This run uses the ASAP7 PDK with modified .lib files. The gates' delay, capacitance and power values were changed, so the results differ from those of the original ASAP7. The other PDK files (.lef, .gds, wire RC) are unchanged.

$ cat config.mk
export PLATFORM = asap7
export DESIGN_NAME = bus_wr_master_flat
export DESIGN_NICKNAME = d
export VERILOG_FILES = /design/src/rtl/bus_wr_master_if.sv /design/src/rtl/bus_wr_master.sv /design/src/flat_wrapper.sv
export SDC_FILE = /design/constraint.sdc
export NUM_CORES = 1
export LEC_CHECK = 0
export ABC_AREA = 0
export BC_NLDM_LIB_FILES = /design/modified/asap7sc7p5t_AO_RVT_FF_nldm_211120.lib /design/modified/asap7sc7p5t_INVBUF_RVT_FF_nldm_220122.lib /design/modified/asap7sc7p5t_OA_RVT_FF_nldm_211120.lib /design/modified/asap7sc7p5t_SIMPLE_RVT_FF_nldm_211120.lib /design/modified/asap7sc7p5t_SEQ_RVT_FF_nldm_220123.lib
export BUFFER_PORTS_ARGS = -buffer_cell BUFx2_ASAP7_75t_R
export CAP_MARGIN = 20
export CORE_ASPECT_RATIO = 1.4
export CORE_UTILIZATION = 49
export CORNER = BC
export DETAILED_ROUTE_END_ITERATION = 6
export GPL_TIMING_DRIVEN = 0
export PLACE_DENSITY = 0.72
export SYNTH_ARGS = -nofsm -noshare
export SYNTH_HDL_FRONTEND = slang
export SYNTH_SLANG_ARGS = --single-unit
$ cat constraint.sdc
# times in ps, capacitances in fF
create_clock -name clk -period 170 [get_ports clk]
set_input_delay 17 -clock clk [delete_from_list [all_inputs] [get_ports clk]]
set_output_delay 17 -clock clk [all_outputs]
set_load 1 [all_outputs]
$ cat src/rtl/bus_wr_master_if.sv
// rtl/bus_wr_master_if.sv - command queue and bus-side signals of the write master
interface bus_wr_master_if #(
    parameter int DEPTH = 4
);
    logic                     req_valid;
    logic                     req_ready;
    logic [31:0]              req_addr;
    logic [31:0]              req_data;
    logic                     cs;
    logic                     wr;
    logic [31:0]              addr;
    logic [31:0]              data;
    logic                     wr_done;
    logic                     busy;
    logic [$clog2(DEPTH):0]   level;

    modport master (
        input  req_valid, req_addr, req_data,
        output req_ready, cs, wr, addr, data, wr_done, busy, level
    );

    modport slave (
        output req_valid, req_addr, req_data,
        input  req_ready, cs, wr, addr, data, wr_done, busy, level
    );
endinterface

$ cat src/rtl/bus_wr_master.sv
// rtl/bus_wr_master.sv - queued write master driving an active-low cs/wr strobe bus
module bus_wr_master #(
    parameter int DEPTH      = 4,
    parameter int STROBE_CYC = 3,
    parameter int GAP_CYC    = 1
) (
    input  logic            clk,
    input  logic            rst,
    bus_wr_master_if.master bus
);
    localparam int AW = $clog2(DEPTH);
    localparam int LW = $clog2(DEPTH) + 1;

    typedef enum logic [1:0] {IDLE, STROBE, GAP} state_t;

    state_t        state;
    logic [3:0]    cnt;
    logic [31:0]   mem_addr [DEPTH];
    logic [31:0]   mem_data [DEPTH];
    logic [AW-1:0] wr_ptr;
    logic [AW-1:0] rd_ptr;
    logic [LW-1:0] level_q;
    logic          cs_q;
    logic          wr_q;
    logic [31:0]   addr_q;
    logic [31:0]   data_q;
    logic          done_q;
    logic          push;
    logic          pop;

    // Ready depends only on the stored level, so a pop on the same edge never frees a slot early.
    assign bus.req_ready = (level_q != LW'(DEPTH));
    assign push          = bus.req_valid && bus.req_ready;
    assign pop           = (state == IDLE) && (level_q != '0);

    assign bus.level   = level_q;
    assign bus.busy    = (state != IDLE) || (level_q != '0);
    assign bus.cs      = cs_q;
    assign bus.wr      = wr_q;
    assign bus.addr    = addr_q;
    assign bus.data    = data_q;
    assign bus.wr_done = done_q;

    always_ff @(posedge clk) begin
        if (rst) begin
            wr_ptr  <= '0;
            rd_ptr  <= '0;
            level_q <= '0;
        end else begin
            if (push) begin
                mem_addr[wr_ptr] <= bus.req_addr;
                mem_data[wr_ptr] <= bus.req_data;
                wr_ptr           <= wr_ptr + AW'(1);
            end
            if (pop) begin
                rd_ptr <= rd_ptr + AW'(1);
            end
            if (push && !pop) begin
                level_q <= level_q + LW'(1);
            end else if (!push && pop) begin
                level_q <= level_q - LW'(1);
            end
        end
    end

    always_ff @(posedge clk) begin
        if (rst) begin
            state  <= IDLE;
            cnt    <= '0;
            cs_q   <= 1'b1;
            wr_q   <= 1'b1;
            addr_q <= '0;
            data_q <= '0;
            done_q <= 1'b0;
        end else begin
            done_q <= 1'b0;
            case (state)
                IDLE: begin
                    if (pop) begin
                        addr_q <= mem_addr[rd_ptr];
                        data_q <= mem_data[rd_ptr];
                        cs_q   <= 1'b0;
                        wr_q   <= 1'b0;
                        cnt    <= 4'(STROBE_CYC);
                        state  <= STROBE;
                    end
                end
                STROBE: begin
                    if (cnt == 4'd1) begin
                        cs_q   <= 1'b1;
                        wr_q   <= 1'b1;
                        addr_q <= '0;
                        data_q <= '0;
                        done_q <= 1'b1;
                        cnt    <= 4'(GAP_CYC);
                        state  <= GAP;
                    end else begin
                        cnt <= cnt - 4'd1;
                    end
                end
                GAP: begin
                    if (cnt == 4'd1) begin
                        state <= IDLE;
                    end else begin
                        cnt <= cnt - 4'd1;
                    end
                end
                default: state <= IDLE;
            endcase
        end
    end
endmodule

$ cat src/flat_wrapper.sv
// flat-port wrapper written by rule: the top's interface ports become plain ports
module bus_wr_master_flat 
#(
    parameter int DEPTH      = 4,
    parameter int STROBE_CYC = 3,
    parameter int GAP_CYC    = 1
)
  (clk, rst, bus_req_valid, bus_req_addr, bus_req_data, bus_req_ready, bus_cs, bus_wr, bus_addr, bus_data, bus_wr_done, bus_busy, bus_level);
  bus_wr_master_if #(.DEPTH(DEPTH)) bus_i ();
  input  logic clk;
  input  logic rst;
  input wire logic [$bits(bus_i.req_valid)-1:0] bus_req_valid;
  input wire logic [$bits(bus_i.req_addr)-1:0] bus_req_addr;
  input wire logic [$bits(bus_i.req_data)-1:0] bus_req_data;
  output wire logic [$bits(bus_i.req_ready)-1:0] bus_req_ready;
  output wire logic [$bits(bus_i.cs)-1:0] bus_cs;
  output wire logic [$bits(bus_i.wr)-1:0] bus_wr;
  output wire logic [$bits(bus_i.addr)-1:0] bus_addr;
  output wire logic [$bits(bus_i.data)-1:0] bus_data;
  output wire logic [$bits(bus_i.wr_done)-1:0] bus_wr_done;
  output wire logic [$bits(bus_i.busy)-1:0] bus_busy;
  output wire logic [$bits(bus_i.level)-1:0] bus_level;
  assign bus_i.req_valid = bus_req_valid;
  assign bus_i.req_addr = bus_req_addr;
  assign bus_i.req_data = bus_req_data;
  assign bus_req_ready = bus_i.req_ready;
  assign bus_cs = bus_i.cs;
  assign bus_wr = bus_i.wr;
  assign bus_addr = bus_i.addr;
  assign bus_data = bus_i.data;
  assign bus_wr_done = bus_i.wr_done;
  assign bus_busy = bus_i.busy;
  assign bus_level = bus_i.level;
  bus_wr_master #(.DEPTH(DEPTH), .STROBE_CYC(STROBE_CYC), .GAP_CYC(GAP_CYC)) u_core (.clk(clk), .rst(rst), .bus(bus_i));
endmodule
$ cat asap7_excerpts/config.mk
# From asap7/config.mk (excerpt)
# A value set with ?= is a default, which the design's own settings replace.
export DONT_USE_CELLS          = *x1p*_ASAP7* *xp*_ASAP7*
export DONT_USE_CELLS          += SDF* ICG*
export IO_PLACER_H             ?= M4
export IO_PLACER_V             ?= M5
export MIN_ROUTING_LAYER       ?= M2
export MIN_CLK_ROUTING_LAYER   ?= M4
export MAX_ROUTING_LAYER       ?= M7
$ cat asap7_excerpts/tech.lef
# From asap7/lef/asap7_tech_1x_201209.lef (excerpt)
LAYER M2
  TYPE ROUTING ;
  DIRECTION HORIZONTAL ;
  WIDTH 0.018 ;
  PITCH 0.045 0.036 ;
END M2
LAYER M3
  TYPE ROUTING ;
  DIRECTION VERTICAL ;
  PITCH 0.036 ;
  WIDTH 0.018 ;
END M3
LAYER M4
  TYPE ROUTING ;
  DIRECTION HORIZONTAL ;
  PITCH 0.048 ;
  WIDTH 0.024 ;
END M4
LAYER M5
  TYPE ROUTING ;
  DIRECTION VERTICAL ;
  PITCH 0.048 ;
  WIDTH 0.024 ;
END M5
LAYER M6
  TYPE ROUTING ;
  DIRECTION HORIZONTAL ;
  PITCH 0.064 ;
  WIDTH 0.032 ;
END M6
LAYER M7
  TYPE ROUTING ;
  DIRECTION VERTICAL ;
  PITCH 0.064 ;
  WIDTH 0.032 ;
  TYPE ROUTING ;
  DIRECTION VERTICAL ;
END M7
# From asap7/lef/asap7sc7p5t_28_R_1x_220121a.lef (excerpt)
SITE asap7sc7p5t
  CLASS CORE ;
  SIZE 0.054 BY 0.270 ;
END asap7sc7p5t
$ cat asap7_excerpts/setRC.tcl
# From asap7/setRC.tcl (excerpt)
# Resistance in kohm and capacitance in fF, per um of wire. Final timing uses extracted values instead.
set_layer_rc -layer M2 -resistance 4.62311E-02 -capacitance 1.84542E-01
set_layer_rc -layer M3 -resistance 3.63251E-02 -capacitance 1.53955E-01
set_layer_rc -layer M4 -resistance 2.03083E-02 -capacitance 1.89434E-01
set_layer_rc -layer M5 -resistance 1.93005E-02 -capacitance 1.71593E-01
set_layer_rc -layer M6 -resistance 1.18619E-02 -capacitance 1.76146E-01
set_layer_rc -layer M7 -resistance 1.25311E-02 -capacitance 1.47030E-01
set_wire_rc -signal -resistance 3.23151E-02 -capacitance 1.73323E-01
set_wire_rc -clock -resistance 5.13971E-02 -capacitance 1.44549E-01
$ cat asap7_excerpts/modified/cells.lib
/* modified .lib: these are not the original PDK's values */
/* An excerpt, not the whole library; the values are the modified ones that the flow read. It holds,
   for a selection of cell families, the type with the most instances after synthesis of the first
   run. It also covers part of the worst setup path after synthesis of the first run. Some of that
   path's arcs have their delay table, with only the index points near the path's slews and loads.
   The other tables are samples, cut to their first index points. Units and nominal conditions, the
   same in each file, are given once. Everything else is left out. */
/* /design/modified/asap7sc7p5t_AO_RVT_FF_nldm_211120.lib (modified) */
library (asap7sc7p5t_AO_RVT_FF_nldm_211120) {
  delay_model : table_lookup;
  capacitive_load_unit (1,ff);
  leakage_power_unit : "1pW";
  time_unit : "1ps";
  voltage_unit : "1V";
  nom_voltage : 0.77;
  lu_table_template (delay_template_7x7_x1) {
    variable_1 : input_net_transition;
    variable_2 : total_output_net_capacitance;
  }
  power_lut_template (power_template_7x7_x1) {
    variable_1 : input_transition_time;
    variable_2 : total_output_net_capacitance;
  }
  cell (AO21x1_ASAP7_75t_R) {
    area : 0.08748;
    leakage_power () {
      value : 69.7128;
    }
    pin (Y) {
      direction : output;
      function : "(A1 * A2) + (B)";
      timing () {
        related_pin : "A1";
        timing_sense : positive_unate;
        timing_type : combinational;
        cell_rise (delay_template_7x7_x1) {
          index_1 ("5, 10");
          index_2 ("0.72, 1.44, 2.88");
          values ( \
            "14.2744, 16.9077, 21.6244", \
            "15.2908, 17.9284, 22.6388" \
          );
        }
      }
      internal_power () {
        related_pin : "B";
        when : "(!A1 * !A2)";
        rise_power (power_template_7x7_x1) {
          index_1 ("5, 10");
          index_2 ("0.72, 1.44, 2.88");
          values ( \
            "0.112107, 0.117381, 0.121954", \
            "0.106724, 0.111064, 0.115798" \
          );
        }
      }
    }
    pin (A1) {
      direction : input;
      capacitance : 0.601408;
      rise_capacitance : 0.601408;
      fall_capacitance : 0.593249;
    }
    pin (A2) {
      direction : input;
      capacitance : 0.615148;
      rise_capacitance : 0.615148;
      fall_capacitance : 0.614981;
    }
    pin (B) {
      direction : input;
      capacitance : 0.615429;
      rise_capacitance : 0.608013;
      fall_capacitance : 0.615429;
    }
  }
}
/* /design/modified/asap7sc7p5t_INVBUF_RVT_FF_nldm_220122.lib (modified) */
library (asap7sc7p5t_INVBUF_RVT_FF_nldm_211120) {
  lu_table_template (delay_template_7x7_x1) {
    variable_1 : input_net_transition;
    variable_2 : total_output_net_capacitance;
  }
  cell (BUFx2_ASAP7_75t_R) {
    area : 0.0729;
    leakage_power () {
      value : 53.9267;
    }
    pin (Y) {
      direction : output;
      function : "A";
      timing () {
        related_pin : "A";
        timing_sense : positive_unate;
        timing_type : combinational;
        cell_fall (delay_template_7x7_x1) {
          index_1 ("5, 10, 20, 40");
          index_2 ("1.44, 2.88, 5.76, 11.52, 23.04");
          values ( \
            "12.9932, 15.1373, 18.8384, 25.5721, 38.627", \
            "14.582, 16.7277, 20.4004, 27.1321, 40.2015", \
            "17.6138, 19.768, 23.4433, 30.134, 43.1962", \
            "22.2257, 24.5054, 28.306, 35.0846, 48.1635" \
          );
        }
      }
    }
    pin (A) {
      direction : input;
      capacitance : 0.444322;
      rise_capacitance : 0.444322;
      fall_capacitance : 0.444064;
    }
  }
  cell (INVx1_ASAP7_75t_R) {
    area : 0.04374;
    leakage_power () {
      value : 25.4406;
    }
    pin (Y) {
      direction : output;
      function : "!A";
      timing () {
        related_pin : "A";
        timing_sense : negative_unate;
        timing_type : combinational;
        cell_rise (delay_template_7x7_x1) {
          index_1 ("5, 10, 20");
          index_2 ("0.72, 1.44, 2.88");
          values ( \
            "4.89066, 6.75026, 10.3917", \
            "6.28242, 8.33379, 11.9588", \
            "8.25202, 10.9769, 15.2706" \
          );
        }
      }
    }
    pin (A) {
      direction : input;
      capacitance : 0.786273;
      rise_capacitance : 0.78623;
      fall_capacitance : 0.786273;
    }
  }
}
/* /design/modified/asap7sc7p5t_OA_RVT_FF_nldm_211120.lib (modified) */
library (asap7sc7p5t_OA_RVT_FF_nldm_211120) {
  lu_table_template (delay_template_7x7_x1) {
    variable_1 : input_net_transition;
    variable_2 : total_output_net_capacitance;
  }
  cell (OA21x2_ASAP7_75t_R) {
    area : 0.10206;
    leakage_power () {
      value : 80.5072;
    }
    pin (Y) {
      direction : output;
      function : "(A1 * B) + (A2 * B)";
    }
    pin (A1) {
      direction : input;
      capacitance : 0.476135;
      rise_capacitance : 0.469792;
      fall_capacitance : 0.476135;
    }
    pin (A2) {
      direction : input;
      capacitance : 0.499337;
      rise_capacitance : 0.499337;
      fall_capacitance : 0.499284;
    }
    pin (B) {
      direction : input;
      capacitance : 0.489967;
      rise_capacitance : 0.489967;
      fall_capacitance : 0.484524;
    }
  }
  cell (OAI21x1_ASAP7_75t_R) {
    area : 0.11664;
    pin (Y) {
      direction : output;
      function : "(!A1 * !A2) + (!B)";
      timing () {
        related_pin : "A2";
        timing_sense : negative_unate;
        timing_type : combinational;
        cell_fall (delay_template_7x7_x1) {
          index_1 ("10, 20, 40, 80");
          index_2 ("0.72, 1.44, 2.88");
          values ( \
            "6.3359, 7.76059, 10.3938", \
            "7.529, 9.13878, 12.0295", \
            "9.15156, 11.1401, 14.5608", \
            "11.0522, 13.6062, 17.9613" \
          );
        }
      }
    }
    pin (A1) {
      direction : input;
      capacitance : 0.954192;
      rise_capacitance : 0.954192;
      fall_capacitance : 0.943188;
    }
    pin (A2) {
      direction : input;
      capacitance : 0.830768;
      rise_capacitance : 0.82976;
      fall_capacitance : 0.830768;
    }
    pin (B) {
      direction : input;
      capacitance : 1.06175;
      rise_capacitance : 1.06127;
      fall_capacitance : 1.06175;
    }
  }
}
/* /design/modified/asap7sc7p5t_SIMPLE_RVT_FF_nldm_211120.lib (modified) */
library (asap7sc7p5t_SIMPLE_RVT_FF_nldm_250407) {
  lu_table_template (delay_template_7x7) {
    variable_1 : input_net_transition;
    variable_2 : total_output_net_capacitance;
  }
  power_lut_template (power_template_7x7) {
    variable_1 : input_transition_time;
    variable_2 : total_output_net_capacitance;
  }
  cell (AND2x2_ASAP7_75t_R) {
    area : 0.08748;
    cell_leakage_power : 62.1449;
    leakage_power () {
      value : 62.1449;
    }
    pin (Y) {
      direction : output;
      function : "(A * B)";
      timing () {
        related_pin : "A";
        timing_sense : positive_unate;
        timing_type : combinational;
        cell_rise (delay_template_7x7) {
          index_1 ("5, 10, 20");
          index_2 ("1.44, 2.88, 5.76");
          values ( \
            "9.08908, 10.6454, 13.3301", \
            "9.69575, 11.2506, 13.9317", \
            "10.7785, 12.3415, 15.0306" \
          );
        }
      }
    }
    pin (A) {
      direction : input;
      capacitance : 0.537251;
      rise_capacitance : 0.537251;
      fall_capacitance : 0.526524;
    }
    pin (B) {
      direction : input;
      capacitance : 0.54816;
      rise_capacitance : 0.547332;
      fall_capacitance : 0.54816;
    }
  }
  cell (FAx1_ASAP7_75t_R) {
    area : 0.20412;
    cell_leakage_power : 113.435;
    leakage_power () {
      value : 113.435;
    }
    pin (CON) {
      direction : output;
      function : "(!A * !B) + (!A * !CI) + (!B * !CI)";
      timing () {
        related_pin : "A";
        timing_sense : negative_unate;
        timing_type : combinational;
        cell_rise (delay_template_7x7) {
          index_1 ("5, 10");
          index_2 ("0.72, 1.44");
          values ( \
            "11.3773, 14.4391", \
            "12.4743, 15.5463" \
          );
        }
      }
    }
    pin (SN) {
      direction : output;
      function : "(A * B * !CI) + (A * !B * CI) + (!A * B * CI) + (!A * !B * !CI)";
    }
    pin (A) {
      direction : input;
      capacitance : 1.73679;
      rise_capacitance : 1.73679;
      fall_capacitance : 1.73519;
    }
    pin (B) {
      direction : input;
      capacitance : 1.90568;
      rise_capacitance : 1.9029;
      fall_capacitance : 1.90568;
    }
    pin (CI) {
      direction : input;
      capacitance : 1.4036;
      rise_capacitance : 1.40168;
      fall_capacitance : 1.4036;
    }
  }
  cell (NAND2x1_ASAP7_75t_R) {
    area : 0.08748;
    cell_leakage_power : 70.1019;
    leakage_power () {
      value : 70.1019;
    }
    pin (Y) {
      direction : output;
      function : "(!A) + (!B)";
    }
    pin (A) {
      direction : input;
      capacitance : 1.07898;
      rise_capacitance : 1.07898;
      fall_capacitance : 1.04531;
    }
    pin (B) {
      direction : input;
      capacitance : 1.08055;
      rise_capacitance : 1.07894;
      fall_capacitance : 1.08055;
    }
  }
  cell (NAND2x2_ASAP7_75t_R) {
    area : 0.1458;
    pin (Y) {
      direction : output;
      function : "(!A) + (!B)";
      timing () {
        related_pin : "B";
        timing_sense : negative_unate;
        timing_type : combinational;
        cell_rise (delay_template_7x7) {
          index_1 ("5, 10");
          index_2 ("1.44, 2.88, 5.76");
          values ( \
            "7.42078, 9.87771, 14.5467", \
            "9.26987, 11.749, 16.4403" \
          );
        }
      }
    }
    pin (A) {
      direction : input;
      capacitance : 2.09909;
      rise_capacitance : 2.09909;
      fall_capacitance : 2.03619;
    }
    pin (B) {
      direction : input;
      capacitance : 2.22176;
      rise_capacitance : 2.21795;
      fall_capacitance : 2.22176;
    }
  }
  cell (NOR2x1_ASAP7_75t_R) {
    area : 0.08748;
    cell_leakage_power : 53.6713;
    leakage_power () {
      value : 53.6713;
    }
    pin (Y) {
      direction : output;
      function : "(!A * !B)";
      timing () {
        related_pin : "A";
        timing_sense : negative_unate;
        timing_type : combinational;
        cell_rise (delay_template_7x7) {
          index_1 ("5, 10, 20");
          index_2 ("0.72, 1.44");
          values ( \
            "6.31528, 8.07355", \
            "7.44964, 9.26403", \
            "8.91106, 11.0743" \
          );
        }
      }
      internal_power () {
        related_pin : "B";
        rise_power (power_template_7x7) {
          index_1 ("5, 10, 20");
          index_2 ("0.72, 1.44");
          values ( \
            "0.483705, 0.494883", \
            "0.471276, 0.480547", \
            "0.46908, 0.473784" \
          );
        }
      }
    }
    pin (A) {
      direction : input;
      capacitance : 1.23107;
      rise_capacitance : 1.18961;
      fall_capacitance : 1.23107;
    }
    pin (B) {
      direction : input;
      capacitance : 1.24773;
      rise_capacitance : 1.24773;
      fall_capacitance : 1.24552;
    }
  }
  cell (OR3x1_ASAP7_75t_R) {
    area : 0.08748;
    cell_leakage_power : 51.6928;
    leakage_power () {
      value : 51.6928;
    }
    pin (Y) {
      direction : output;
      function : "(A) + (B) + (C)";
    }
    pin (A) {
      direction : input;
      capacitance : 0.725601;
      rise_capacitance : 0.725601;
      fall_capacitance : 0.724238;
    }
    pin (B) {
      direction : input;
      capacitance : 0.680638;
      rise_capacitance : 0.667621;
      fall_capacitance : 0.680638;
    }
    pin (C) {
      direction : input;
      capacitance : 0.717357;
      rise_capacitance : 0.702811;
      fall_capacitance : 0.717357;
    }
  }
  cell (OR4x1_ASAP7_75t_R) {
    area : 0.10206;
    pin (Y) {
      direction : output;
      function : "(A) + (B) + (C) + (D)";
      timing () {
        related_pin : "D";
        timing_sense : positive_unate;
        timing_type : combinational;
        cell_fall (delay_template_7x7) {
          index_1 ("5, 10, 20");
          index_2 ("0.72, 1.44, 2.88");
          values ( \
            "23.4392, 26.0867, 30.4171", \
            "24.1706, 26.8162, 31.142", \
            "25.5563, 28.2091, 32.5348" \
          );
        }
      }
    }
    pin (A) {
      direction : input;
      capacitance : 0.729192;
      rise_capacitance : 0.729192;
      fall_capacitance : 0.727472;
    }
    pin (B) {
      direction : input;
      capacitance : 0.681146;
      rise_capacitance : 0.66838;
      fall_capacitance : 0.681146;
    }
    pin (C) {
      direction : input;
      capacitance : 0.679691;
      rise_capacitance : 0.665629;
      fall_capacitance : 0.679691;
    }
    pin (D) {
      direction : input;
      capacitance : 0.699792;
      rise_capacitance : 0.684504;
      fall_capacitance : 0.699792;
    }
  }
  cell (XNOR2x2_ASAP7_75t_R) {
    area : 0.16038;
    cell_leakage_power : 84.9008;
    leakage_power () {
      value : 84.9008;
    }
    pin (Y) {
      direction : output;
      function : "(A * B) + (!A * !B)";
      timing () {
        related_pin : "A";
        timing_sense : non_unate;
        timing_type : combinational;
        cell_rise (delay_template_7x7) {
          index_1 ("5, 10");
          index_2 ("1.44, 2.88");
          values ( \
            "19.2838, 21.3925", \
            "20.3584, 22.4721" \
          );
        }
      }
    }
    pin (A) {
      direction : input;
      capacitance : 1.14717;
      rise_capacitance : 1.14038;
      fall_capacitance : 1.14717;
    }
    pin (B) {
      direction : input;
      capacitance : 1.0752;
      rise_capacitance : 1.0752;
      fall_capacitance : 0.97331;
    }
  }
}
/* /design/modified/asap7sc7p5t_SEQ_RVT_FF_nldm_220123.lib (modified) */
library (asap7sc7p5t_SEQ_RVT_FF_nldm_220123) {
  lu_table_template (delay_template_7x7) {
    variable_1 : input_net_transition;
    variable_2 : total_output_net_capacitance;
  }
  power_lut_template (passive_power_template_7x1) {
    variable_1 : input_transition_time;
  }
  cell (DFFHQNx1_ASAP7_75t_R) {
    area : 0.2916;
    leakage_power () {
      value : 123.572;
    }
    pin (QN) {
      direction : output;
      function : "IQN";
      timing () {
        related_pin : "CLK";
        timing_sense : non_unate;
        timing_type : rising_edge;
        cell_fall (delay_template_7x7) {
          index_1 ("5, 10");
          index_2 ("1.44, 2.88, 5.76");
          values ( \
            "27.5575, 32.0054, 38.8276", \
            "28.7342, 33.1831, 40.0046" \
          );
        }
      }
    }
    pin (CLK) {
      direction : input;
      capacitance : 0.51157;
      rise_capacitance : 0.5071;
      fall_capacitance : 0.51157;
      internal_power () {
        when : "(!D * !QN)";
        fall_power (passive_power_template_7x1) {
          index_1 ("5, 10");
          values ( \
            "0.386867, 0.383744" \
          );
        }
      }
    }
    pin (D) {
      direction : input;
      capacitance : 0.608923;
      rise_capacitance : 0.608923;
      fall_capacitance : 0.606871;
    }
    ff (IQN,IQNN) {
      clocked_on : "CLK";
      next_state : "!D";
    }
  }
}
(results with the modified .lib)
Use of the excerpt's cells after synthesis of the first run.
Cells by type: DFFHQNx1 (number 337, area 98.269 um2); AO21x1 (number 209, area 18.283 um2); INVx1 (number 204, area 8.923 um2); NOR2x1 (number 195, area 17.059 um2); NAND2x1 (number 135, area 11.810 um2); OA21x2 (number 133, area 13.574 um2); BUFx2 (number 74, area 5.395 um2); AND2x2 (number 70, area 6.124 um2); XNOR2x2 (number 5, area 0.802 um2); OR3x1 (number 5, area 0.437 um2); OAI21x1 (number 3, area 0.350 um2); NAND2x2 (number 2, area 0.292 um2); FAx1 (number 1, area 0.204 um2); OR4x1 (number 1, area 0.102 um2); other types (16) (number 257, area 31.843 um2); all cells (number 1631, area 213.466 um2).

Cell delays on the worst setup path before layout of the first run. Ideal clock, no wire load.

Path kind: reg2reg. Launch clock arrival: 0.0 ps.

Arcs: DFFHQNx1 (pins CLK to QN, edges rise to fall, input slew 0.0 ps, fanout 2, load 2.93 fF, cell delay 30.9 ps, output arrival 30.9 ps); BUFx6f (pins A to Y, edges fall to fall, input slew 19.2 ps, fanout 5, load 5.20 fF, cell delay 17.0 ps, output arrival 47.9 ps); NAND2x2 (pins B to Y, edges fall to rise, input slew 7.9 ps, fanout 4, load 2.40 fF, cell delay 10.1 ps, output arrival 58.1 ps); OAI21x1 (pins A2 to Y, edges rise to fall, input slew 20.5 ps, fanout 3, load 1.99 fF, cell delay 10.3 ps, output arrival 68.4 ps); OR4x1 (pins D to Y, edges fall to fall, input slew 13.6 ps, fanout 2, load 0.89 fF, cell delay 25.3 ps, output arrival 93.7 ps); BUFx2 (pins A to Y, edges fall to fall, input slew 10.0 ps, fanout 10, load 4.89 fF, cell delay 19.3 ps, output arrival 113.0 ps); BUFx2 (pins A to Y, edges fall to fall, input slew 14.8 ps, fanout 10, load 8.48 fF, cell delay 25.0 ps, output arrival 138.0 ps); NAND2x1 (pins B to Y, edges fall to rise, input slew 23.2 ps, fanout 1, load 0.49 fF, cell delay 11.3 ps, output arrival 149.2 ps); OA21x2 (pins B to Y, edges rise to rise, input slew 12.3 ps, fanout 1, load 0.61 fF, cell delay 14.5 ps, output arrival 163.7 ps).

Data arrival time: 163.7 ps. Required time: 158.5 ps. Slack: -5.2 ps.

(results with the modified .lib)
==> results.cfg, run 1 <==
[worst_hold_path]
min_from = bus_req_data[0]
hp-class = in2reg
hold_end = u_core.mem_data[2][0]
hold_depth = 5

[yosys]
yosysWarnings = 1
ys_types = 30
synth.area.top_cells = DFFHQNx1 (46%), AO21x1 (8.6%), NOR2x1 (8.0%), OA21x2 (6.4%), NAND2x1 (5.5%)
synth_nets = 1699
postSynthAreaPerCell_sq_um = 0.131
yosysTopAreaCell = DFFHQNx1
yosysSeqAreaShare_pct = 46.0
syn_area_sq_um = 213
synth_cells = 1631
ys_ff_latch = 337
yosysTopAreaCellShare_pct = 46.0

[drt]
dr.pass1.iters = 4
drt-total-wl_um = 4830
via_per_inst = 6.78
drtIter0Drc = 251
avgRoutedWirePerCell_um = 2.15
ant_nets = 0
vias = 15200
drc = 0

[layout]
multi_input_area_sq_um = 98.8
drive_gt1_share_pct = 47.6
final_cell_mix = BUFx2 (373), DFFHQNx1 (335), AO21x1 (209)
nFillCells = 2170
num-nets-final = 2122
regArea_sq_um = 98.3
mostFrequentLayoutCell = BUFx2
num_antenna_cells = 0
syn2layout_area_growth_pct = 27.6

[global_routing]
grt-busiest-layer = M3
grt_pass1_vias = 14300
grt_use_m2_pct = 22.9
track_usage_pct = 10.6
grt_max_degree = 23
grt_pass1_wl_um = 7180
grt-ovfl-total = 0
grt_use_m4_pct = 1.74
use_m3_pct = 24.1

[setup_path]
crit_fanout = 9
path_class = reg2reg
rr_endpoint = u_core.mem_addr[3][14]
slowest_delay_ps = 31
r2r-start = u_core.bus.level[1]
cp_data_required_time_ps = 226
crit_family = buffers and inverters
crit_buf_inv = 4
cpMaxStageDelayCell = DFFHQNx1
start_kind = flop
r2r_cells = 9
cpMostUsedCell = BUFx12f
cp.arrival_ps = 238
rrSetupSlack_ps = -12
end_kind = flop
worstPathCellList = BUFx6f > NAND2x2 > OA21x2 > BUFx3 > AND3x4 > BUFx12f > BUFx12f > NOR2x1 > AO21x1

[timing]
finClkSkew_ps = 6.23
finalSetupViolations = 194
relSlewSlack_pct = 88.0
max_freq_mhz = 5500
period_needed_ps = 182
worst_slack_ps = -11.9
worstMarginPinSlew_ps = 38.3
drv_slew = 0
whs_ps = 5.93
hold_viol = 0
rsz0062_at_grt = true
min_period_over_period_pct = 107

[power]
worst_ir_drop_vdd_v = 0.0166
power_density_nw_per_um2 = 47500
p_leak_uw = 0.143

[floorplan]
initial_core_util_pct = 49.4
dieArea_sq_um = 524
fp.dieH_um = 26.7
io_pins = 139
chipWidth_um = 19.6
std_cell_rows = 91
design.core.area_sq_um = 433

[clock_network]
cts_root_buf = BUFx8
h-tree-depth = 1
clk_latency_ps = 62
path_clk_slew_ps = 16
cts_tree = done
cts_sinks = 337
clk_path_buf_depth = 3
cts_buffers = 20

[status]
status = complete, but fails checks
violations = negative setup slack

[place]
hpwl_um = 3070
gp_congestion = 0.552
io_buffers = 137
pre_cts_slack_ps = -27.6

[job]
cap_viol_max_count = 0
-- state kept, by name, summed over array words and instances (netlist names), named ones only --
name,flops
u_core.cnt,4
u_core.bus.level,3
u_core.wr_ptr,2
u_core.bus.addr,32
u_core.mem_addr,128
u_core.bus.cs,1
u_core.mem_data,128
u_core.bus.wr_done,1
u_core.state,2
u_core.bus.data,32
u_core.rd_ptr,2
-- worst min-delay path, delay by kind of cell --
| kind | cells | cell delay, ps |
|---|---|---|
| buffers and inverters | 4 | 47 |
| AO/OA/AOI/OAI | 1 | 15 |
-- cell families (layout without fill, tap and decap cells) --
logic type	after synthesis	in the layout	share of synthesized area (%)
simple gates	427	427	17.6
fa+ha+maj	1	1	0.0956
buf+inv	329	766	10.0
xor+xnor	7	7	0.526
flops	337	337	46.0
compound gates	530	530	25.7
-- cell usage after synthesis --
master and n:
NOR2x1 195, AND4x1 3, OR4x1 1, AND2x2 70, AND4x2 1, FAx1 1
BUFx3 17, XNOR2x2 5, AOI21x1 3, OA211x2 67, AND3x1 11, AO22x1 1
AO21x1 209, OR5x1 1, OR3x1 5, DFFHQNx1 337, OAI21x1 3, AO21x2 50
BUFx4f 2, OR2x2 3, XOR2x2 2, OA21x2 133, BUFx6f 23, NAND2x2 2
BUFx2 74, NAND2x1 135, BUFx12f 7, INVx1 204, INVx2 2, OAI22x1 64
-- what timing repair did --
item,in CTS,in global routing
resized for setup,59,225
hold buffers,198,0
pin swaps,5,5
cloned,4,26
setup buffers,19,22
endpoints found under the hold margin,263,0
setup endpoints to repair,320,307
-- worst max-delay path by stage --
stage / start / endpoint / slack (ps) / cells past startpoint
floorplan: u_core.bus.level[1] / u_core.mem_addr[0][0] / -0.9 / 8
detailed placement: u_core.bus.level[1] / u_core.bus.data[14] / -28 / 7
CTS: u_core.bus.level[1] / bus_req_ready / -6 / 5
finish: u_core.bus.level[1] / u_core.mem_addr[3][14] / -12 / 9
global route: u_core.bus.level[1] / u_core.mem_addr[3][14] / -16 / 9
global placement: u_core.bus.level[1] / u_core.bus.data[12] / -28 / 7
-- final cells by class --
| type | count | share of cell area (%) |
|---|---|---|
| Multi-Input combinational cell | 965 | 36.3 |
| Sequential cell | 337 | 36.1 |
| Timing Repair Buffer | 406 | 12.9 |
| Buffer | 118 | 6.49 |
| Inverter | 206 | 3.33 |
| Clock buffer | 30 | 2.84 |
| Tap cell | 182 | 1.95 |
| Clock inverter | 6 | 0.134 |
-- through the flow --
step / instance area (sq um) / total power (uW) / util (%) / setup TNS [ps] / std cells
after global placement: 229 / 9960 / 53.0 / -4489 / 1950
after floorplan: 214 / 8990 / - / -44.0 / 1631
final: 272 / 12900 / 63.0 / -1005 / 2250
after global routing: 272 / 13500 / 63.0 / -2044 / 2250
after detailed placement: 229 / 10000 / 53.0 / -4825 / 1950
after CTS: 256 / 12500 / 59.2 / -171 / 2205
-- power by group --
group | internal, uW | switching [uW] | total (uW)
clock | 1100 | 1020 | 2120
combinational | 3600 | 2990 | 6590
sequential | 3000 | 1240 | 4240
total | 7700 | 5250 | 12900
-- routing by layer --
layer  vias up  wire, um
M5           0       125
M7           -         0
M2        8321      1750
M1        6111         -
M6           0         0
M3         716      2580
M4          96       375
Note: power is estimated with default switching activity, not from simulation.
==> inputs of run 2 (changes only) <==
--- a/config.mk
+++ b/config.mk
@@ -10,11 +10,10 @@
 export BUFFER_PORTS_ARGS = -buffer_cell BUFx2_ASAP7_75t_R
 export CAP_MARGIN = 20
 export CORE_ASPECT_RATIO = 1.4
-export CORE_UTILIZATION = 49
+export CORE_UTILIZATION = 35
 export CORNER = BC
 export DETAILED_ROUTE_END_ITERATION = 6
 export GPL_TIMING_DRIVEN = 0
-export PLACE_DENSITY = 0.72
 export SYNTH_ARGS = -nofsm -noshare
 export SYNTH_HDL_FRONTEND = slang
 export SYNTH_SLANG_ARGS = --single-unit
(results with the modified .lib)
==> run 2 against run 1 <==
Effect of this change: the flow still finishes with violations (negative setup slack); sequential cell count did not move; worst hold slack got worse by 0.94 ps; maximum frequency fell by 1.5%; register-to-register slack got worse by 3 ps; sequential power fell by 2%; final cell count fell by 0.18%; power fell by 1.3%; critical path depth fell by 1; critical path type unchanged; largest cell class is now registers.
==> results.cfg, run 2 (synthesis gave the netlist of run 1 again) <==
[status]
status = complete, but fails checks
violations = negative setup slack

[layout]
num-nets-final = 2084
mostFrequentLayoutCell = BUFx2
syn2layout_area_growth_pct = 24.1
final_cell_mix = BUFx2 (381), DFFHQNx1 (335), AO21x1 (209)
drive_gt1_share_pct = 44.2
final_area_sq_um = 265
reg.largest.list = u_core.mem_addr x128, u_core.mem_data x128
num_antenna_cells = 0

[floorplan]
fp.dieH_um = 31.2
design.core.area_sq_um = 602
chipWidth_um = 22.9
io_pins = 139
initial_core_util_pct = 35.4
dieArea_sq_um = 714
std_cell_rows = 107

[timing]
max_freq_mhz = 5420
period_needed_ps = 185
finalSetupViolations = 251
finClkSkew_ps = 5.78
worstMarginPinSlew_ps = 73.0
hold_viol = 0
relSlewSlack_pct = 77.2
drv_slew = 0
rsz0062_at_grt = true
whs_ps = 4.99
worst_slack_ps = -14.6
min_period_over_period_pct = 109

[drt]
drtIter0Drc = 258
avgRoutedWirePerCell_um = 2.25
drt-total-wl_um = 5050
ant_nets = 0
drc = 0
via_per_inst = 6.66
dr.pass1.iters = 5
vias = 15000

[global_routing]
grt_max_degree = 21
grt_pass1_vias = 14300
track_usage_pct = 8.43
grt-ovfl-total = 0
grt_pass1_wl_um = 7700

[clock_network]
h-tree-depth = 1
cts_tree = done
clk_latency_ps = 64
clk_path_buf_depth = 3
cts_buffers = 22
cts_sinks = 337
path_clk_slew_ps = 14
cts_root_buf = BUFx8

[worst_hold_path]
hold_depth = 5
min_from = bus_req_data[3]
hp-class = in2reg

[power]
p_switching_uw = 5130
p_comb_share_pct = 49.0
sequentialPowerShare_pct = 32.5
p_leak_uw = 0.134
sw_frac_of_total_pct = 40.2
worst_ir_drop_vdd_v = 0.0140
clockPowerShare_pct = 18.4
cellInternalPower_uw = 7650
power_density_nw_per_um2 = 48300

[setup_path]
crit_path_start = u_core.bus.level[1]
r2r_cells = 8
cp_data_required_time_ps = 227
r2r-start = u_core.bus.level[1]
cp.arrival_ps = 241
crit_fanout = 6
start_kind = flop
path_class = reg2reg
rrSetupSlack_ps = -15
end_kind = flop

[place]
gp_congestion = 0.547
io_buffers = 137
placed_cell_area_sq_um = 230
hpwl_um = 3370

[job]
cap_viol_max_count = 0
## run 2: cell type report
cell class	instances	area, sq um
buffer	120	16.5
inverter	206	9.04
clock buffer	36	9.13
clock inverter	4	0.496
multi-input combinational	965	96.1
fill	3042	337
timing repair buffer	364	29.0
tap	214	6.24
sequential	337	98.3
## run 2: path summary, 6_finish.rpt
kind,end
setup / recovery,u_core.mem_addr[0][14]
hold / removal,u_core.mem_data[2][3]
setup reg to reg,u_core.mem_addr[0][14]
hold reg to reg,u_core.bus.addr[9]
## run 2: stage by stage
step	setup slack [ps]	instances	total power [uW]	TNS, ps	util, %
floorplan	-0.922	1631	8990	-44.0	-
global placement	-29.0	1982	10000	-5185	38.2
detailed placement	-29.8	1982	10100	-5224	38.2
CTS	-12.1	2244	12800	-1608	43.8
global route	-19.1	2246	13300	-3064	44.0
finish	-14.6	2246	12800	-1758	44.0
## run 2: power by group through the flow
| stage | logic, uW | clock network (uW) | registers (uW) |
|---|---|---|---|
| finish | 6270 | 2350 | 4160 |
| global route | 6640 | 2470 | 4250 |
| CTS | 6290 | 2380 | 4160 |
| detailed placement | 5930 | 0 | 4150 |
| global placement | 5900 | 0 | 4130 |
| floorplan | 4940 | 0 | 4050 |
## run 2: worst max-delay path, cell delays in order, from the launching register on
cell	delay [ps]
DFFHQNx1	34
BUFx6f	17
NAND2x2	11
OA21x2	22
AND4x2	22
BUFx12f	15
BUFx12f	16
NOR2x2	7
AO21x2	21
## run 2: timing repair
| action | in CTS | in global routing |
|---|---|---|
| pin swaps | 9 | 5 |
| gates cloned | 14 | 0 |
| hold endpoints to repair | 264 | 0 |
| hold buffers | 198 | 0 |
| endpoints found under the setup margin | 322 | 315 |
| gates resized for setup | 147 | 12 |
| setup buffers | 13 | 2 |
## run 2: layer usage
layer / share of wire, % / vias to the layer above / global-route usage [%] / wire length, um
M7: 0 / - / 0 / 0
M6: 0 / 0 / 0 / 0
M5: 2.3 / 0 / 1.55 / 114
M4: 5.7 / 107 / 1.14 / 287
M3: 52 / 607 / 18.8 / 2640
M2: 40 / 8213 / 19.0 / 2010
M1: - / 6037 / - / -
==> inputs of run 3 (changes only) <==
--- a/config.mk
+++ b/config.mk
@@ -12,6 +12,7 @@
 export CORE_ASPECT_RATIO = 1.4
 export CORE_UTILIZATION = 35
 export CORNER = BC
+export CTS_BUF_LIST = BUFx8_ASAP7_75t_R BUFx16f_ASAP7_75t_R
 export DETAILED_ROUTE_END_ITERATION = 6
 export GPL_TIMING_DRIVEN = 0
 export SYNTH_ARGS = -nofsm -noshare
(results with the modified .lib)
==> run 3 against run 2 <==
Effect of this change: the run still ends with negative setup slack unresolved; sequential power up 4%; worst hold slack better by 0.29 ps; non-clock buffer count is 65 higher; utilization up 3.1 points; cell area rose by 7.1%; clock power shrank 3%; critical path depth increased by 2; combinational power rose by 9.4%; critical endpoint is now u_core.mem_addr[3][7]; largest cell class is now multi-input gates.
==> results.cfg, run 3 (synthesis gave the netlist of run 1 again) <==
[setup_path]
r2r_cells = 10
path_class = reg2reg
rr_endpoint = u_core.mem_addr[3][7]
rrSetupSlack_ps = -18
start_kind = flop
r2r-start = u_core.bus.level[1]
cpMaxStageDelayCell = DFFHQNx1
slowest_delay_ps = 34
cpMostUsedCell = BUFx6f
cp_data_required_time_ps = 229
end_kind = flop
cp.arrival_ps = 247
crit_fanout = 5
worstPathCellList = BUFx6f > NAND2x2 > OA21x2 > BUFx6f > AND3x4 > BUFx12f > BUFx6f > BUFx12f > NOR2x1 > AO21x1

[drt]
wl_m4_um = 271
ant_nets = 0
wirelength_m2_um = 2060
drt-total-wl_um = 5240
route.m3.wl_um = 2780
via_per_inst = 6.59
dr.pass1.iters = 4
drc = 0
drtIter0Drc = 303
vias = 15200
avgRoutedWirePerCell_um = 2.27

[power]
clockPowerShare_pct = 16.9
sw_frac_of_total_pct = 40.3
cellInternalPower_uw = 8040
worst_ir_drop_vdd_v = 0.0131
total_power_uw = 13500
sequentialPowerShare_pct = 32.2
p_comb_share_pct = 50.9
p_switching_uw = 5440
p_leak_uw = 0.153
power_density_nw_per_um2 = 47500

[layout]
syn2layout_area_growth_pct = 32.9
num-nets-final = 2149
num_antenna_cells = 0
final_cell_count_no_fill = 2311
final_cell_mix = BUFx2 (373), DFFHQNx1 (336), INVx1 (209), AO21x1 (209), OA21x2 (133)
drive_gt1_share_pct = 50.3
mostFrequentLayoutCell = BUFx2
reg.largest.list = u_core.mem_addr x128, u_core.mem_data x128

[floorplan]
initial_core_util_pct = 35.4
io_pins = 139
chipWidth_um = 22.9
std_cell_rows = 107
dieArea_sq_um = 714
design.core.area_sq_um = 602
fp.dieH_um = 31.2

[timing]
relSlewSlack_pct = 86.9
max_freq_mhz = 5330
worst_slack_ps = -17.6
drv_slew = 0
period_needed_ps = 188
finalSetupViolations = 304
finClkSkew_ps = 4.80
hold_viol = 0
rsz0062_at_grt = true
worstMarginPinSlew_ps = 42.0
min_period_over_period_pct = 110

[clock_network]
cts_root_buf = BUFx8
h-tree-depth = 1
cts_buffers = 22
path_clk_slew_ps = 13
clk_path_buf_depth = 3
cts_tree = done
cts_sinks = 337
clk_latency_ps = 64

[global_routing]
grt_pass1_vias = 14400
track_usage_pct = 8.62
grt-ovfl-total = 0
grt_max_degree = 21
grt_pass1_wl_um = 7840

[worst_hold_path]
hp-class = in2reg
hold_end = u_core.mem_addr[2][29]
hold_depth = 5
min_from = bus_req_addr[29]

[place]
dp.cells = 1982
pre_cts_slack_ps = -29.8
hpwl_um = 3370
gp_congestion = 0.547
io_buffers = 137

[status]
violations = negative setup slack
status = complete, but fails checks

[job]
cap_viol_max_count = 0
## run 3: how the worst max path moves through the flow
stage,to,cells after the start,slack (ps),from
finish,u_core.mem_addr[3][7],10,-18,u_core.bus.level[1]
global route,u_core.bus.addr[24],10,-23,u_core.bus.level[1]
CTS,bus_req_ready,5,-16,u_core.bus.level[1]
detailed placement,u_core.bus.data[7],7,-30,u_core.bus.level[1]
global placement,u_core.bus.data[7],7,-29,u_core.bus.level[1]
floorplan,u_core.mem_addr[0][0],8,-0.9,u_core.bus.level[1]
## run 3: critical path: cells and delay by family (launching register included)
| kind | cells | cell delay (ps) |
|---|---|---|
| buf+inv | 5 | 69 |
| simple gates | 3 | 34 |
| compound gates | 2 | 39 |
| flops | 1 | 34 |
## run 3: timing repair
action                     in CTS  in global routing
resized for setup             230                175
hold endpoints to repair      264                  0
hold buffers                  197                  0
cloned                         25                 12
setup buffers                  21                 42
pin swaps                      19                 21
setup endpoints to repair     322                325
## run 3: area by class of cell
| class | count | area, sq um |
|---|---|---|
| sequential | 337 | 98.3 |
| tap | 214 | 6.24 |
| timing repair buffer | 433 | 40.8 |
| clock buffer | 30 | 8.46 |
| clock inverter | 10 | 0.758 |
| multi-input combinational | 965 | 102 |
| inverter | 206 | 9.05 |
| fill | 3012 | 319 |
| buffer | 116 | 18.3 |
## run 3: metrics by stage
step	setup TNS (ps)	area, sq um	utilization, %	hold WS [ps]
6_report	-3278	284	47.1	5.28
5_1_grt	-4712	284	47.1	2.87
4_1_cts	-2400	270	44.8	1.04
3_5_place_dp	-5224	230	38.2	27.0
3_3_place_gp	-5185	230	38.2	27.0
2_1_floorplan	-44.0	214	-	23.1
## run 3: metal layers
metal / vias to the layer above / share of wire [%] / global-route usage, %
M1: 6167 / - / -
M2: 8405 / 39 / 19.4
M3: 549 / 53 / 19.4
M4: 107 / 5.2 / 1.13
M5: 0 / 2.3 / 1.53
M6: 0 / 0 / 0
M7: - / 0 / 0
## run 3: power groups by stage
stage | Clock (uW) | Sequential [uW] | Combinational [uW]
floorplan | 0 | 4050 | 4940
global placement | 0 | 4130 | 5900
detailed placement | 0 | 4150 | 5930
CTS | 2300 | 4230 | 6460
global route | 2380 | 4430 | 7240
finish | 2270 | 4340 | 6860
